===== src/rtl/source_arbiter_pkg.sv =====
// -----------------------------------------------------------------------------
// source_arb_pkg
// Shared definitions for the source arbiter: default parameter values, the
// arbiter FSM state type and a small index-wrap helper.
// -----------------------------------------------------------------------------
package source_arb_pkg;

  localparam int unsigned DEF_N_SRC  = 32'd4;
  localparam int unsigned DEF_DATA_W = 32'd8;
  localparam int unsigned DEF_BURST  = 32'd4;

  // Arbiter FSM states
  typedef enum logic [0:0] {
    IDLE = 1'b0,
    LOCK = 1'b1
  } state_e;

  // Next index modulo n; n need not be a power of two
  function automatic int unsigned wrap_inc(input int unsigned idx, input int unsigned n);
    return ((idx + 32'd1) >= n) ? 32'd0 : (idx + 32'd1);
  endfunction

endpackage


===== src/rtl/source_arbiter_rr_pick.sv =====
// -----------------------------------------------------------------------------
// rr_pick
// Combinational round-robin picker: returns the first requesting index at or
// after i_ptr, wrapping modulo N_SRC.
// Ports:
//   i_req  [N_SRC-1:0]  request vector
//   i_ptr  [IW-1:0]     search start index
//   o_idx  [IW-1:0]     selected index (0 when nothing requests)
//   o_any               at least one request is set
// -----------------------------------------------------------------------------
module rr_pick
  import source_arb_pkg::*;
#(
  parameter int N_SRC = DEF_N_SRC,
  localparam int IW = $clog2(N_SRC)
) (
  input  logic [N_SRC-1:0] i_req,
  input  logic [IW-1:0]    i_ptr,
  output logic [IW-1:0]    o_idx,
  output logic             o_any
);

  logic [IW-1:0] w_pos;

  // Scan from the farthest offset down to offset 0 so the nearest request
  // to i_ptr is the last (winning) assignment.
  always_comb begin
    o_idx = '0;
    o_any = 1'b0;
    w_pos = '0;
    for (int i = N_SRC - 1; i >= 0; i--) begin
      w_pos = IW'((int'(i_ptr) + i) % N_SRC);
      o_idx = i_req[w_pos] ? w_pos : o_idx;
      o_any = o_any | i_req[w_pos];
    end
  end

endmodule


===== src/rtl/source_arbiter.sv =====
// -----------------------------------------------------------------------------
// source_arbiter
// Round-robin N_SRC:1 stream arbiter with burst locking and a one-entry
// registered output stage.
// Ports:
//   clk_i, rstn_i (async, active-low)
//   valid_i/data_i/ready_o : per-source stream inputs (ready_o combinational)
//   valid_o/data_o/id_o    : registered sink stream, id_o = producing source
//   ready_i                : sink ready
//   cnt_o                  : per-source 16-bit accepted-beat counters
// Build option: define SOURCE_ARB_CNT_EN to build the beat counters;
// otherwise cnt_o is tied to zero.
// -----------------------------------------------------------------------------
module source_arbiter
  import source_arb_pkg::*;
#(
  parameter int N_SRC  = DEF_N_SRC,
  parameter int DATA_W = DEF_DATA_W,
  parameter int BURST  = DEF_BURST,
  localparam int IW = $clog2(N_SRC)
) (
  input  logic                    clk_i,
  input  logic                    rstn_i,
  input  logic [N_SRC-1:0]        valid_i,
  input  logic [N_SRC*DATA_W-1:0] data_i,
  output logic [N_SRC-1:0]        ready_o,
  output logic                    valid_o,
  output logic [DATA_W-1:0]       data_o,
  output logic [IW-1:0]           id_o,
  input  logic                    ready_i,
  output logic [N_SRC*16-1:0]     cnt_o
);

  state_e              r_state;
  logic [IW-1:0]       r_gnt;
  logic [IW-1:0]       r_ptr;
  logic [7:0]          r_burst;
  logic                r_valid;
  logic [DATA_W-1:0]   r_data;
  logic [IW-1:0]       r_id;

  logic [IW-1:0]       w_pick_idx;
  logic                w_pick_any;
  logic                w_rdy_gnt;
  logic                w_src_xfer;
  logic                w_burst_done;
  logic [7:0]          w_burst_nxt;
  logic [IW-1:0]       w_gnt_inc;

  rr_pick #(.N_SRC(N_SRC)) u_pick (
    .i_req (valid_i),
    .i_ptr (r_ptr),
    .o_idx (w_pick_idx),
    .o_any (w_pick_any)
  );

  // The granted source may push whenever the output stage is empty or draining
  assign w_rdy_gnt    = (r_state == LOCK) & (~r_valid | ready_i);
  assign w_src_xfer   = w_rdy_gnt & valid_i[r_gnt];
  assign w_burst_nxt  = r_burst + 8'd1;
  assign w_burst_done = (w_burst_nxt == 8'(BURST));
  assign w_gnt_inc    = IW'(wrap_inc(32'(r_gnt), 32'(N_SRC)));

  // One-hot ready toward the granted source only
  always_comb begin
    ready_o        = '0;
    ready_o[r_gnt] = w_rdy_gnt;
  end

  // Arbitration FSM: grant, burst count and round-robin pointer
  always_ff @(posedge clk_i or negedge rstn_i) begin
    if (!rstn_i) begin
      r_state <= IDLE;
      r_gnt   <= '0;
      r_ptr   <= '0;
      r_burst <= 8'd0;
    end else begin
      case (r_state)
        IDLE: begin
          if (w_pick_any) begin
            r_gnt   <= w_pick_idx;
            r_burst <= 8'd0;
            r_state <= LOCK;
          end else begin
            r_state <= IDLE;
          end
        end
        LOCK: begin
          if (w_src_xfer) begin
            r_burst <= w_burst_nxt;
          end else begin
            r_burst <= r_burst;
          end
          // Release on source drop-out or when the last allowed beat is taken
          if (!valid_i[r_gnt] || (w_src_xfer && w_burst_done)) begin
            r_state <= IDLE;
            r_ptr   <= w_gnt_inc;
          end else begin
            r_state <= LOCK;
          end
        end
        default: r_state <= IDLE;
      endcase
    end
  end

  // Output register: reload on a source beat (even while draining), else drain
  always_ff @(posedge clk_i or negedge rstn_i) begin
    if (!rstn_i) begin
      r_valid <= 1'b0;
      r_data  <= '0;
      r_id    <= '0;
    end else if (w_src_xfer) begin
      r_valid <= 1'b1;
      r_data  <= data_i[r_gnt*DATA_W +: DATA_W];
      r_id    <= r_gnt;
    end else if (r_valid && ready_i) begin
      r_valid <= 1'b0;
    end else begin
      r_valid <= r_valid;
    end
  end

  assign valid_o = r_valid;
  assign data_o  = r_data;
  assign id_o    = r_id;

`ifdef SOURCE_ARB_CNT_EN
  logic [15:0] r_cnt [N_SRC];

  // Per-source accepted-beat counters, wrapping at 16 bits
  always_ff @(posedge clk_i or negedge rstn_i) begin
    if (!rstn_i) begin
      for (int k = 0; k < N_SRC; k++) r_cnt[k] <= 16'd0;
    end else begin
      for (int k = 0; k < N_SRC; k++) begin
        if (w_src_xfer && (r_gnt == IW'(k))) begin
          r_cnt[k] <= r_cnt[k] + 16'd1;
        end else begin
          r_cnt[k] <= r_cnt[k];
        end
      end
    end
  end

  // Flatten counters onto the output bus
  always_comb begin
    cnt_o = '0;
    for (int k = 0; k < N_SRC; k++) cnt_o[k*16 +: 16] = r_cnt[k];
  end
`else
  assign cnt_o = '0;
`endif

endmodule


===== config.mk =====
export PLATFORM = asap7
export DESIGN_NAME = source_arbiter
export DESIGN_NICKNAME = d
export VERILOG_FILES = /design/src/rtl/source_arbiter_pkg.sv /design/src/rtl/source_arbiter_rr_pick.sv /design/src/rtl/source_arbiter.sv
export SDC_FILE = /design/constraint.sdc
export NUM_CORES = 1
export LEC_CHECK = 0
export BUFFER_PORTS_ARGS = -buffer_cell BUFx2_ASAP7_75t_R
export CORE_MARGIN = 1
export CORE_UTILIZATION = 45
export CORNER = TC
export CTS_BUF_LIST = BUFx4_ASAP7_75t_R
export DETAILED_ROUTE_END_ITERATION = 7
export PLACE_DENSITY = 0.78
export SYNTH_ARGS = -nofsm -noshare
export SYNTH_HDL_FRONTEND = slang
export SYNTH_SLANG_ARGS = --single-unit

===== constraint.sdc =====
# times in ps, capacitances in fF
create_clock -name clk_i -period 370 [get_ports clk_i]
set_input_delay 74 -clock clk_i [delete_from_list [all_inputs] [get_ports clk_i]]
set_output_delay 74 -clock clk_i [all_outputs]
set_load 2 [all_outputs]

# Word level (Yosys, flattened, before mapping)
# Index checks and enable logic that the tools add are counted.
dict set report word_totals {
  regBits 24
  input_bits 39
  elab_cells 66
}
dict set report classes {
  shift 1
  eq_ne 3
  add_sub_neg 5
  reduce_logical 9
  mux 25
  bitwise 9
  order_cmp 7
}
# operator n
set ops {}
lappend ops {{$shiftx A32 B6 Y8} 1}
lappend ops {{$mux W8} 2}
lappend ops {{$pmux W8 S2} 1}
lappend ops {{$lt A2 B3 Y1 const B} 5}
lappend ops {{$bmux W1 S2} 5}
lappend ops {{$mux W1} 10}
lappend ops {{$mux W2} 5}
lappend ops {{$add A8 B1 Y8 const B} 1}
lappend ops {{$eq A8 B3 Y1 const B} 1}
lappend ops {{$reduce_and A2 Y1} 3}
lappend ops {{$add A2 B2 Y2 const B} 2}
lappend ops {{$and A4 B4 Y4} 1}
lappend ops {{$ne A2 B1 Y1 const B} 2}
lappend ops {{$or A1 B1 Y1} 4}
lappend ops {{$add A2 B1 Y3 const B} 1}
lappend ops {{$ge A3 B3 Y1 const B} 1}
lappend ops {{$logic_and A1 B1 Y1} 3}
lappend ops {{$add A2 B1 Y2 const B} 1}
lappend ops {{$and A1 B1 Y1} 2}
lappend ops {{$demux W1 S2} 1}
lappend ops {{$ge A2 B1 Y1 const B} 1}
lappend ops {{$not A1 Y1} 2}
lappend ops {{$pmux W1 S2} 1}
lappend ops {{$reduce_bool A2 Y1} 1}
lappend ops {{other kinds (2)} 2}

# Depth between registers and ports, before layout
# Gate-level depths: netlist (run 1).
dict set report logic_depth {
  depth_word 8
  ltp_mapped 7
  depth_no_buf 5
}

# Modules after synthesis
# Synthesis (run 1) repeated with hierarchy kept, for this count alone.
dict set report unflattened {
  hier_cells 274
  hier_area_um2 31.026
}
# mod cells_per_inst n_inst area_each_um2
set modules_own_cells {}
lappend modules_own_cells {source_arbiter 260 1 29.743}
lappend modules_own_cells {rr_pick 14 1 1.283}

# Worst setup path after synthesis (run 1)
# No wires, ideal clock.
dict set report synth_timing {
  path_type {register -> register}
  startpoint {register r_burst[3]}
  endpoint {register r_ptr[1]}
  arrival_ps 274.9
  path_buffers 1
  path_slack_ps 67.6
  setup_ps 27.4
  path_stages_with_launch 7
  synth_period_minus_slack_ps 302.4
  path_cell_list {DFFASRHQNx1 -> OR5x1 -> BUFx3 -> OR4x1 -> AND2x2 -> OR5x1 -> AOI22x1}
}
dict set report synth_between {
  elab_chain_cells 5
}
# element line
set synth_lines {}
lappend synth_lines {{start, declared} source_arbiter.sv:37} ;# logic [7:0] r_burst;
lappend synth_lines {{start signal, assigned} source_arbiter.sv:90} ;# r_burst <= w_burst_nxt;
lappend synth_lines {{start signal, assigned} source_arbiter.sv:92} ;# r_burst <= r_burst;
lappend synth_lines {{$add A8 B1 Y8} source_arbiter.sv:60} ;# assign w_burst_nxt = r_burst + 8'd1;
lappend synth_lines {{$eq A8 B3 Y1} source_arbiter.sv:61} ;# assign w_burst_done = (w_burst_nxt == 8'(BURST));
lappend synth_lines {{$logic_and A1 B1 Y1} source_arbiter.sv:95} ;# if (!valid_i[r_gnt] || (w_src_xfer && w_burst_done)) begin
lappend synth_lines {{$logic_or A1 B1 Y1} source_arbiter.sv:95}
lappend synth_lines {{$reduce_and A2 Y1 (no line)} -}
lappend synth_lines {{end signal, assigned} source_arbiter.sv:97} ;# r_ptr <= w_gnt_inc;
lappend synth_lines {{end, declared} source_arbiter.sv:36} ;# logic [IW-1:0] r_ptr;
# Every way passes these cells.
# A chain may end at the register's enable or synchronous reset.

# Final worst setup path (run 1)
dict set report layout_timing {
  startpoint {register r_gnt[1]}
  endpoint {output ready_o[2]}
}
dict set report layout_between {
  elab_chain_cells 5
  word_cells_on_any_way 6
  cone_classes {order compare: 2; mux: 2; bitwise: 1; reduce/logical: 1}
}
# element line
set layout_lines {}
lappend layout_lines {{start, declared} source_arbiter.sv:35} ;# logic [IW-1:0] r_gnt;
lappend layout_lines {{start signal, assigned} source_arbiter.sv:81} ;# r_gnt <= w_pick_idx;
lappend layout_lines {{$lt A2 B3 Y1 (implied by the code) / $ge A2 B1 Y1 (equally long branches)} source_arbiter.sv:67} ;# ready_o[r_gnt] = w_rdy_gnt;
lappend layout_lines {{$logic_and A1 B1 Y1 (implied by the code)} source_arbiter.sv:67}
lappend layout_lines {{$mux W1 (implied by the code)} source_arbiter.sv:67}
lappend layout_lines {{$demux W1 S2 (*)} source_arbiter.sv:67}
lappend layout_lines {{$and A4 B4 Y4 (no line) (*)} -}
lappend layout_lines {{end, declared} source_arbiter.sv:26} ;# output logic [N_SRC-1:0] ready_o,
# Mark *: on every way between the ends. The rest lies on a longest branch, timed or not.

==> results of run 1 <==
routing by layer:
layer / global-route usage [%] / up-vias / routed length [um]
M1: - / 884 / -
M2: 15.1 / 1154 / 203
M3: 14.2 / 185 / 268
M4: 3.37 / 72 / 82
M5: 3.09 / 0 / 57
M6: 0 / 0 / 0
M7: 0 / - / 0
worst register-to-register path, stage by stage (launching register included):
cell                     delay [ps]
DFFASRHQNx1_ASAP7_75t_R          87
BUFx3_ASAP7_75t_R                37
OA211x2_ASAP7_75t_R              41
OR3x1_ASAP7_75t_R                53
OR5x1_ASAP7_75t_R                60
AOI22x1_ASAP7_75t_R              18
placed cells by master, fill, tap and decap left out, types with 2 or more instances in the layout:
| cell | netlist | layout |
|---|---|---|
| AND2x2_ASAP7_75t_R | 22 | 22 |
| AND3x1_ASAP7_75t_R | 5 | 5 |
| AO21x1_ASAP7_75t_R | 36 | 36 |
| AO32x1_ASAP7_75t_R | 2 | 2 |
| AOI21x1_ASAP7_75t_R | 3 | 3 |
| BUFx2_ASAP7_75t_R | 73 | 53 |
| BUFx3_ASAP7_75t_R | 2 | 6 |
| BUFx4_ASAP7_75t_R | 0 | 3 |
| DFFASRHQNx1_ASAP7_75t_R | 24 | 24 |
| INVx1_ASAP7_75t_R | 27 | 27 |
| NAND2x1_ASAP7_75t_R | 8 | 8 |
| NOR2x1_ASAP7_75t_R | 6 | 6 |
| OA211x2_ASAP7_75t_R | 11 | 11 |
| OA21x2_ASAP7_75t_R | 11 | 11 |
| OAI21x1_ASAP7_75t_R | 5 | 5 |
| OR2x2_ASAP7_75t_R | 12 | 12 |
| OR3x1_ASAP7_75t_R | 6 | 6 |
| OR4x1_ASAP7_75t_R | 3 | 3 |
| OR5x1_ASAP7_75t_R | 3 | 3 |
| TIEHIx1_ASAP7_75t_R | 1 | 24 |
| TIELOx1_ASAP7_75t_R | 1 | 64 |
cell families after synthesis:
family,count (synthesis),share of synthesized area [%]
buffers and inverters,102,22.4
AO/OA/AOI/OAI,72,24.7
AND/OR/NAND/NOR,68,21.0
flip-flops,24,30.6
other,2,0.294
XOR/XNOR,1,0.539
adder cells (fa/ha/maj),1,0.441
state kept, by name (all words and copies together), names as in the netlist:
signal,count
data_o,8
id_o,2
r_burst,8
r_gnt,2
r_ptr,2
r_state,1
valid_o,1
cell type report:
type                       count  area [um^2]  share of cell area [%]
clock buffer                   3        0.306                   0.889
timing repair buffer          59         4.39                    12.7
multi-input combinational    142         13.9                    40.4
sequential                    24         9.10                    26.4
inverter                      27         1.18                    3.43
tap                           58         1.69                    4.91
tie                           88         3.85                    11.2
report_power, final:
part           switching [W]  internal, W
Clock              0.0000222    0.0000149
Combinational       0.000172     0.000176
Sequential         0.0000275     0.000117
per-stage QoR:
stage,util (%),hold slack (ps),power [W]
after global placement,53.8,67.2,0.000491
after floorplan,-,52.8,0.000443
after global routing,54.3,35.8,0.000554
after CTS,54.3,34.1,0.000531
after detailed placement,53.8,68.4,0.000495
final,54.3,32.9,0.000530
path summary, 6_finish.rpt:
| check | from | to | slack [ps] | cells after the start |
|---|---|---|---|---|
| max in group asynchronous | rstn_i | data_o[6] | 312 | 1 |
| hold reg to reg | r_burst[3] | r_burst[3] | 67 | 1 |
| min in group clk_i | ready_i | valid_o | 61 | 3 |
| setup reg to reg | r_gnt[1] | r_ptr[1] | 58 | 5 |
| setup / recovery | r_gnt[1] | ready_o[2] | 19 | 3 |
| hold / removal | rstn_i | r_burst[4] | 33 | 1 |
cell usage after synthesis, drive strengths merged:
cell / n
MAJ: 1
OR5: 3
NAND3: 1
OA21: 11
OR2: 13
AND3: 5
XNOR2: 1
AO21: 36
TIEHI: 1
DFFASRHQN: 24
OR3: 6
AND2: 22
OA31: 1
AOI22: 1
NAND2: 8
OAI21: 5
TIELO: 1
AO22: 2
AOI21: 3
BUF: 75
INV: 27
AO32: 2
OA211: 11
OR4: 3
NOR2: 6
NOR3: 1
==> results.toml, run 1 <==
[floorplanning]
die-width_um = 10.1
core.rowCount = 29
area_of_the_die_um2 = 103
initial_core_util_pct = 46.9
core-area_um2 = 63.4
die-height_um = 10.1
ioPinCount = 118

[drt]
vias = 2295
detail_route.iter0.violations = 80
routed_via_count_divided_by_cell_count = 5.72
drc = 0
detail_route.first_pass.iterations = 3
routed_wl_um = 611
drtAntennaViolNets = 0
drt-wirelength-per-cell_um = 1.52

[finish]
area_delta_synth_final_pct = 15.6
finalNetCount = 384
post_route_cells_drive_above_1_share_pct = 35.9
fin_cells = 401
layout.cell_area.non_filler_um2 = 34.4
n_antenna_cell = 0
filler_cell_count = 376

[timing]
rsz0062_at_grt = "no"
final_hold_viol_count = 0
fin_crit_sh_pct = 94.7
timing.final.max_slew_violations = 0
worstMarginPinSlew_ps = 124
final_period_minus_worst_setup_slack_ps = 351
setup_tns_ps = 0
worst_slew_margin_rel_pct = 61.1
fmax_mhz = 2850
finalSetupViolations = 0
pnr_worst_setup_slack_ps = 19.5
final.setup_skew_ps = 2.76

[clock_network]
post_cts_repair_timing_setup_buffer_count = 0
clockBufferDepth = 2
cts.sinks = 24
cts_max_level = 1
cts_resized = 0
postCtsHoldBufs = 0
clk_latency_ps = 53
cts.clk_slew.worst_paths_ps = 25
clock_tree_from_tritoncts = "done"
ctsRootBufferMaster = "BUFx4_ASAP7_75t_R"
tritoncts.num_buffers = 3

[placed_design]
placed_cell_area_um2 = 34.1
place_inst = 398
io_buffers = 53
dp_hpwl_um = 516
place_worst_setup_slack_ps = 52.8
gp_congestion = 0.544

[pwr]
cellLeakagePower_nw = 22.6
irDropWorstVdd_uv = 3500
powerDensity_nw_per_um2 = 15400

[global_routing]
grt_usage_pct = 7.28
grt_pass1_vias = 2273
pin_count_of_the_biggest_net_entering_global_routing = 25
grt_overflow = 0
global_route_wire_length_before_repair_um = 970

[synthesis]
synth_cell_types = 29
yosys_register_bits = 24
synth.avg_cell_area_um2 = 0.110
yosysSeqAreaShare_pct = 30.6
post-synth-top-area-cell = "DFFASRHQNx1_ASAP7_75t_R"
post-synth-top-area-fraction_pct = 30.6
synth-warning-count = 1
syn-cell-area_um2 = 29.8
syn-instance-count = 270
ys_top_cells_by_area = "DFFASRHQNx1_ASAP7_75t_R 31%, BUFx2_ASAP7_75t_R 18%, AO21x1_ASAP7_75t_R 11%"

[setup_path]
crit_path_max_fanout = 18
cell_with_the_biggest_individual_delay_on_the_critical_path = "DFFASRHQNx1_ASAP7_75t_R"
critical-path-top-delay-family = "buffers and inverters"
worst-setup-path-type = "reg -> out"
buffer_and_inverter_count_on_the_worst_path = 2
critPathCaptureType = "primary output"
critPathMaxStageDelay_ps = 87
critPathLaunchType = "flop"
cp.arrival_ps = 277
required_ps = 296
path_cells = "INVx1 -> AND3x1 -> BUFx2"

[worst_hold_path]
timing.hold.worst.class = "in -> async"

[run_status]
status = "finished clean"

[job]
timing.max_cap.violations = 0
No activity file was read; power rests on OpenSTA's default activity.
==> run 2, diff against run 1 <==
--- a/config.mk
+++ b/config.mk
@@ -11,7 +11,10 @@
 export CORNER = TC
 export CTS_BUF_LIST = BUFx4_ASAP7_75t_R
 export DETAILED_ROUTE_END_ITERATION = 7
+export GPL_TIMING_DRIVEN = 0
 export PLACE_DENSITY = 0.78
 export SYNTH_ARGS = -nofsm -noshare
 export SYNTH_HDL_FRONTEND = slang
+export SYNTH_HIERARCHICAL = 1
+export SYNTH_MINIMUM_KEEP_SIZE = 0
 export SYNTH_SLANG_ARGS = --single-unit
==> results.toml, run 2 <==
[timing]
timing.final.max_slew_violations = 0
final_hold_viol_count = 0
rsz0062_at_grt = "no"
finalSetupViolations = 0
worstMarginPinSlew_ps = 108
fin_crit_sh_pct = 96.3
setup_tns_ps = 0
fmax_mhz = 2810
final.setup_skew_ps = 3.75
final_period_minus_worst_setup_slack_ps = 356
worst_slew_margin_rel_pct = 66.2

[setup_path]
critPathLaunchType = "flop"
rr_startpoint = "r_state"
worst-setup-path-type = "reg -> out"
launch_point_of_the_worst_path = "r_state"
path_cells = "INVx2 -> OA211x2 -> BUFx3 -> AND2x2 -> BUFx2"
required_ps = 296
cp.arrival_ps = 282
crit_path_max_fanout = 7
critPathCaptureType = "primary output"
worst_reg_to_reg_path_cell_count = 7
cell_with_the_biggest_individual_delay_on_the_critical_path = "DFFASRHQNx1_ASAP7_75t_R"
critPathMaxStageDelay_ps = 88

[clock_network]
post_cts_repair_timing_setup_buffer_count = 0
ctsRootBufferMaster = "BUFx4_ASAP7_75t_R"
clockBufferDepth = 2
clock_tree_from_tritoncts = "done"
cts.sinks = 24
cts.clk_slew.worst_paths_ps = 26
clk_latency_ps = 55
cts_max_level = 1
tritoncts.num_buffers = 3

[synthesis]
yosysSeqAreaShare_pct = 29.3
syn-instance-count = 274
synth_adder_area_share_pct = 0
xor_xnor_share_of_the_synthesized_area_pct = 1.03
post-synth-top-area-fraction_pct = 29.3
yosys_register_bits = 24
largest_family_of_logic_cells_by_synthesized_area = "compound AO/OA/AOI/OAI gates"
yosysMostFrequentCell = "BUFx2_ASAP7_75t_R"
yosys-top-cells-count = "72 x BUFx2_ASAP7_75t_R, 36 x AO21x1_ASAP7_75t_R, 26 x AND2x2_ASAP7_75t_R, 24 x DFFASRHQNx1_ASAP7_75t_R, 24 x INVx1_ASAP7_75t_R"
ys_top_cells_by_area = "DFFASRHQNx1_ASAP7_75t_R 29%, BUFx2_ASAP7_75t_R 17%, AO21x1_ASAP7_75t_R 10%"
synth-warning-count = 33
synth.avg_cell_area_um2 = 0.113
synth_compound_gate_area_share_pct = 27.4
async_flop_share_pct = 100
synth_cell_types = 32
syn-cell-area_um2 = 31.0
dominantRegCellSynth = "DFFASRHQNx1_ASAP7_75t_R"
post-synth-top-area-cell = "DFFASRHQNx1_ASAP7_75t_R"
synth-simple-area-share_pct = 19.9

[global_routing]
grt_usage_pct = 7.79
global_route_wire_length_before_repair_um = 1100
grt_overflow = 0
pin_count_of_the_biggest_net_entering_global_routing = 25
grt_pass1_vias = 2568

[drt]
drt-wirelength-per-cell_um = 1.44
drc = 0
vias = 2613
detail_route.iter0.violations = 40
routed_via_count_divided_by_cell_count = 5.48
routed_wl_um = 688
detail_route.first_pass.iterations = 4
drtAntennaViolNets = 0

[floorplanning]
die-width_um = 10.3
core.rowCount = 30
core-area_um2 = 66.9
area_of_the_die_um2 = 106
die-height_um = 10.3
initial_core_util_pct = 46.4
ioPinCount = 118

[finish]
area_delta_synth_final_pct = 31.5
final_cell_mix = "125 x BUFx2_ASAP7_75t_R, 64 x TIELOx1_ASAP7_75t_R, 36 x AO21x1_ASAP7_75t_R"
filler_cell_count = 427
finalNetCount = 457
final-seq-area_um2 = 9.10
multi_input_area_um2 = 15.0
layout.cell_area.non_filler_um2 = 40.8
n_antenna_cell = 0
final_common_cell = "BUFx2_ASAP7_75t_R"
post_route_cells_drive_above_1_share_pct = 47.0

[placed_design]
io_buffers = 53
gp_congestion = 0.534
dp_hpwl_um = 578
placed_cell_area_um2 = 40.4

[pwr]
powerDensity_nw_per_um2 = 13700
power.sequential.fraction_pct = 24.8
power.switching_fraction_pct = 42.8
share_clk_of_total_power_pct = 7.3
cellLeakagePower_nw = 31.9
power.combinational.fraction_pct = 67.9
power.net_switching_w = 0.000239
irDropWorstVdd_uv = 4350
power_report.internal_total_w = 0.000320

[worst_hold_path]
whs_path_depth = 2
timing.hold.worst.class = "in -> reg"
worst_hold_startpoint = "ready_i"

[job]
timing.max_cap.violations = 0

[run_status]
status = "finished clean"
## run 2: path summary, 6_finish.rpt
kind	endpoint	slack [ps]
max	ready_o[2]	14
min reg2reg	id_o[0]	61
max in group asynchronous	r_state	313
max reg2reg	id_o[1]	46
min	valid_o	28
min in group asynchronous	data_o[2]	30
## run 2: cells by family (layout without fill, tap and decap cells)
family	count (synthesis)	count (layout)
AO/OA/AOI/OAI	76	76
buffers and inverters	102	159
AND/OR/NAND/NOR	68	68
XOR/XNOR	2	2
other	2	88
flip-flops	24	24
## run 2: critical path: cells and delay by family (launching register included)
family	cells	cell delay (ps)
buf+inv	3	72
flops	1	88
simple gates	1	22
compound gates	1	45
## run 2: layout make-up
cell class	count	share of cell area, %
multi-input cells	146	36.8
flip-flops and latches	24	22.3
plain buffers	76	13.9
repair buffers	53	9.47
tie cells	88	9.44
well taps	60	4.29
inverters	26	2.89
clock buffers	3	0.751
clock inverters	1	0.179
## run 2: power by group through the flow
stage / logic, W / clock network (W) / registers (W)
CTS: 0.000379 / 0.0000417 / 0.000138
global route: 0.000397 / 0.0000426 / 0.000141
finish: 0.000379 / 0.0000408 / 0.000139
global placement: 0.000374 / 0 / 0.000140
detailed placement: 0.000379 / 0 / 0.000141
floorplan: 0.000315 / 0 / 0.000137
## run 2: stage by stage
step / instances / setup slack [ps] / total power (W) / hold slack [ps] / utilization (%)
4_1_cts: 477 / 9.00 / 0.000559 / 28.2 / 60.9
5_1_grt: 477 / 6.31 / 0.000581 / 28.5 / 61.0
3_3_place_gp: 473 / 57.2 / 0.000514 / 62.5 / 60.4
6_report: 477 / 13.7 / 0.000559 / 28.4 / 61.0
3_5_place_dp: 473 / 53.7 / 0.000519 / 62.0 / 60.4
2_1_floorplan: 360 / 85.5 / 0.000451 / 52.8 / -
## run 2: routing by layer
metal  global-route usage [%]  wire length, um  vias up
M1                          -                -     1051
M2                       15.8              233     1277
M3                       14.6              301      219
M4                       3.37               85       66
M5                       4.63               68        0
M6                          0                0        0
M7                          0                0        -
## run 2: timing repair
action                     CTS  global route
hold buffers                 0             0
setup endpoints to repair    0             2
hold endpoints to repair     0             0
gates resized for setup      0             1
==> run 3, diff against run 2 <==
--- a/config.mk
+++ b/config.mk
@@ -5,6 +5,7 @@
 export SDC_FILE = /design/constraint.sdc
 export NUM_CORES = 1
 export LEC_CHECK = 0
+export ABC_AREA = 1
 export BUFFER_PORTS_ARGS = -buffer_cell BUFx2_ASAP7_75t_R
 export CORE_MARGIN = 1
 export CORE_UTILIZATION = 45
==> results.toml, run 3 <==
[run_status]
status = "finished clean"

[synthesis]
syn-cell-area_um2 = 31.0
yosys-top-cells-count = "66 x BUFx2_ASAP7_75t_R, 32 x INVx1_ASAP7_75t_R, 25 x NOR2x1_ASAP7_75t_R, 24 x DFFASRHQNx1_ASAP7_75t_R, 19 x AO21x1_ASAP7_75t_R"
yosysMostFrequentCell = "BUFx2_ASAP7_75t_R"
xor_xnor_share_of_the_synthesized_area_pct = 1.08
synth_adder_area_share_pct = 0
ys_top_cells_by_area = "DFFASRHQNx1_ASAP7_75t_R 29%, BUFx2_ASAP7_75t_R 16%, NOR2x1_ASAP7_75t_R 7.1%"
largest_family_of_logic_cells_by_synthesized_area = "buffers and inverters"
post-synth-top-area-cell = "DFFASRHQNx1_ASAP7_75t_R"
yosysSeqAreaShare_pct = 29.4
async_flop_share_pct = 100
yosys_register_bits = 24
synth.avg_cell_area_um2 = 0.116
synth_compound_gate_area_share_pct = 22.8
dominantRegCellSynth = "DFFASRHQNx1_ASAP7_75t_R"
synth-warning-count = 33
synth_cell_types = 33
post-synth-top-area-fraction_pct = 29.4
syn-instance-count = 268
synth-simple-area-share_pct = 23.1

[floorplanning]
die-height_um = 10.3
initial_core_util_pct = 46.3
core.rowCount = 30
die-width_um = 10.3
core-area_um2 = 66.9
ioPinCount = 118
area_of_the_die_um2 = 106

[clock_network]
cts.clk_slew.worst_paths_ps = 25
clockBufferDepth = 2
cts.sinks = 24
clk_latency_ps = 53
cts_max_level = 1
tritoncts.num_buffers = 3
post_cts_repair_timing_setup_buffer_count = 0
clock_tree_from_tritoncts = "done"
cts_resized = 0
ctsRootBufferMaster = "BUFx4_ASAP7_75t_R"
postCtsHoldBufs = 0

[timing]
timing.final.max_slew_violations = 0
final_period_minus_worst_setup_slack_ps = 338
final_hold_viol_count = 0
fin_crit_sh_pct = 91.3
finalSetupViolations = 0
fmax_mhz = 2960
final.setup_skew_ps = 2.86
rsz0062_at_grt = "no"
worst_slew_margin_rel_pct = 66.6
worstMarginPinSlew_ps = 107
setup_tns_ps = 0

[pwr]
powerDensity_nw_per_um2 = 13800
power.switching_fraction_pct = 47.6
power.net_switching_w = 0.000267
power.combinational.fraction_pct = 70.3
cellLeakagePower_nw = 30.5
irDropWorstVdd_uv = 3130
share_clk_of_total_power_pct = 6.6
power_report.internal_total_w = 0.000295
power.sequential.fraction_pct = 23.1

[worst_hold_path]
timing.hold.worst.class = "in -> async"

[setup_path]
rr_startpoint = "r_ptr[0]"
worst-setup-path-type = "reg -> out"
crit_path_max_fanout = 9
critPathCaptureType = "primary output"
critPathMaxStageDelay_ps = 81
required_ps = 296
worstReg2RegEnd = "r_burst[0]"
cell_with_the_biggest_individual_delay_on_the_critical_path = "DFFASRHQNx1_ASAP7_75t_R"
cp.arrival_ps = 264
worst_reg_to_reg_path_cell_count = 11
path_cells = "INVx1 -> NOR2x1 -> AND2x2 -> BUFx2"
critPathLaunchType = "flop"
rrSetupSlack_ps = 40

[drt]
vias = 2461
drtAntennaViolNets = 0
detail_route.first_pass.iterations = 4
drt-wirelength-per-cell_um = 1.32
routed_via_count_divided_by_cell_count = 5.24
drc = 0
routed_wl_um = 621
detail_route.iter0.violations = 94

[finish]
finalNetCount = 451
post_route_cells_drive_above_1_share_pct = 37.6
n_antenna_cell = 0
filler_cell_count = 396
final_common_cell = "BUFx2_ASAP7_75t_R"
area_delta_synth_final_pct = 31.2
layout.cell_area.non_filler_um2 = 40.7
final_cell_mix = "119 x BUFx2_ASAP7_75t_R, 64 x TIELOx1_ASAP7_75t_R, 32 x INVx1_ASAP7_75t_R"

[placed_design]
dp_hpwl_um = 531
placed_cell_area_um2 = 40.4
gp_congestion = 0.547
io_buffers = 53

[job]
timing.max_cap.violations = 0

[global_routing]
grt_usage_pct = 7.46
grt_pass1_vias = 2382
grt_overflow = 0
pin_count_of_the_biggest_net_entering_global_routing = 25
global_route_wire_length_before_repair_um = 1050
-- run 3: cell count changes after synthesis, sizes merged, moves of 7 or more --
cell,before,now
AND2,26,14
AND3,7,0
AO21,36,19
AO22,1,8
AO221,0,8
INV,26,36
NAND2,6,24
NOR2,4,26
OA211,12,0
OAI21,7,15
OR2,8,0
OR3,7,0
-- run 3: cells by family after synthesis --
group / after synthesis
buffers and inverters: 106
XOR/XNOR: 2
AO/OA/AOI/OAI: 62
flip-flops: 24
AND/OR/NAND/NOR: 72
other: 2
-- run 3: stage by stage --
step	setup slack (ps)	hold slack, ps	std cells	utilization, %	total power, W
after detailed placement	44.2	63.6	467	60.3	0.000528
after CTS	33.1	33.8	470	60.8	0.000565
after global placement	43.5	62.6	467	60.3	0.000525
final	32.2	32.1	470	60.8	0.000562
after floorplan	60.5	52.8	354	-	0.000467
after global routing	20.7	34.8	470	60.8	0.000591
-- run 3: power groups by stage --
stage	registers (W)	logic [W]	clock network, W
final	0.000130	0.000395	0.0000369
after global routing	0.000132	0.000419	0.0000396
after CTS	0.000130	0.000397	0.0000372
after detailed placement	0.000132	0.000396	0
after global placement	0.000132	0.000392	0
after floorplan	0.000130	0.000337	0
-- run 3: worst max-delay path by stage --
stage | to | cells after the start | startpoint
after floorplan | r_burst[0] | 11 | r_ptr[0]
after global placement | r_burst[0] | 11 | r_ptr[0]
after detailed placement | r_burst[0] | 11 | r_ptr[0]
after CTS | ready_o[1] | 4 | r_gnt[1]
after global routing | ready_o[1] | 4 | r_gnt[1]
final | ready_o[1] | 4 | r_gnt[1]
-- run 3: cell type report --
cell class / count / area (um^2) / share of cell area [%]
buffer: 70 / 5.51 / 13.6
clock buffer: 3 / 0.306 / 0.753
inverter: 36 / 1.72 / 4.23
multi-input combinational: 136 / 14.6 / 35.8
sequential: 24 / 9.10 / 22.4
timing repair buffer: 53 / 3.86 / 9.50
tie: 88 / 3.85 / 9.47
tap: 60 / 1.75 / 4.30
-- run 3: routing by layer --
metal  vias up  wire length [um]  track usage (%)
M7           -                 0                0
M6           0                 0                0
M5           0                64             4.63
M4          78                66             2.21
M3         191               284             14.7
M2        1196               205             15.0
M1         996                 -                -
-- run 3: worst max-delay path, delay by kind of cell, from the launching register on --
family,cells,cell delay [ps]
buffers and inverters,2,56
flip-flops,1,81
AND/OR/NAND/NOR,2,72
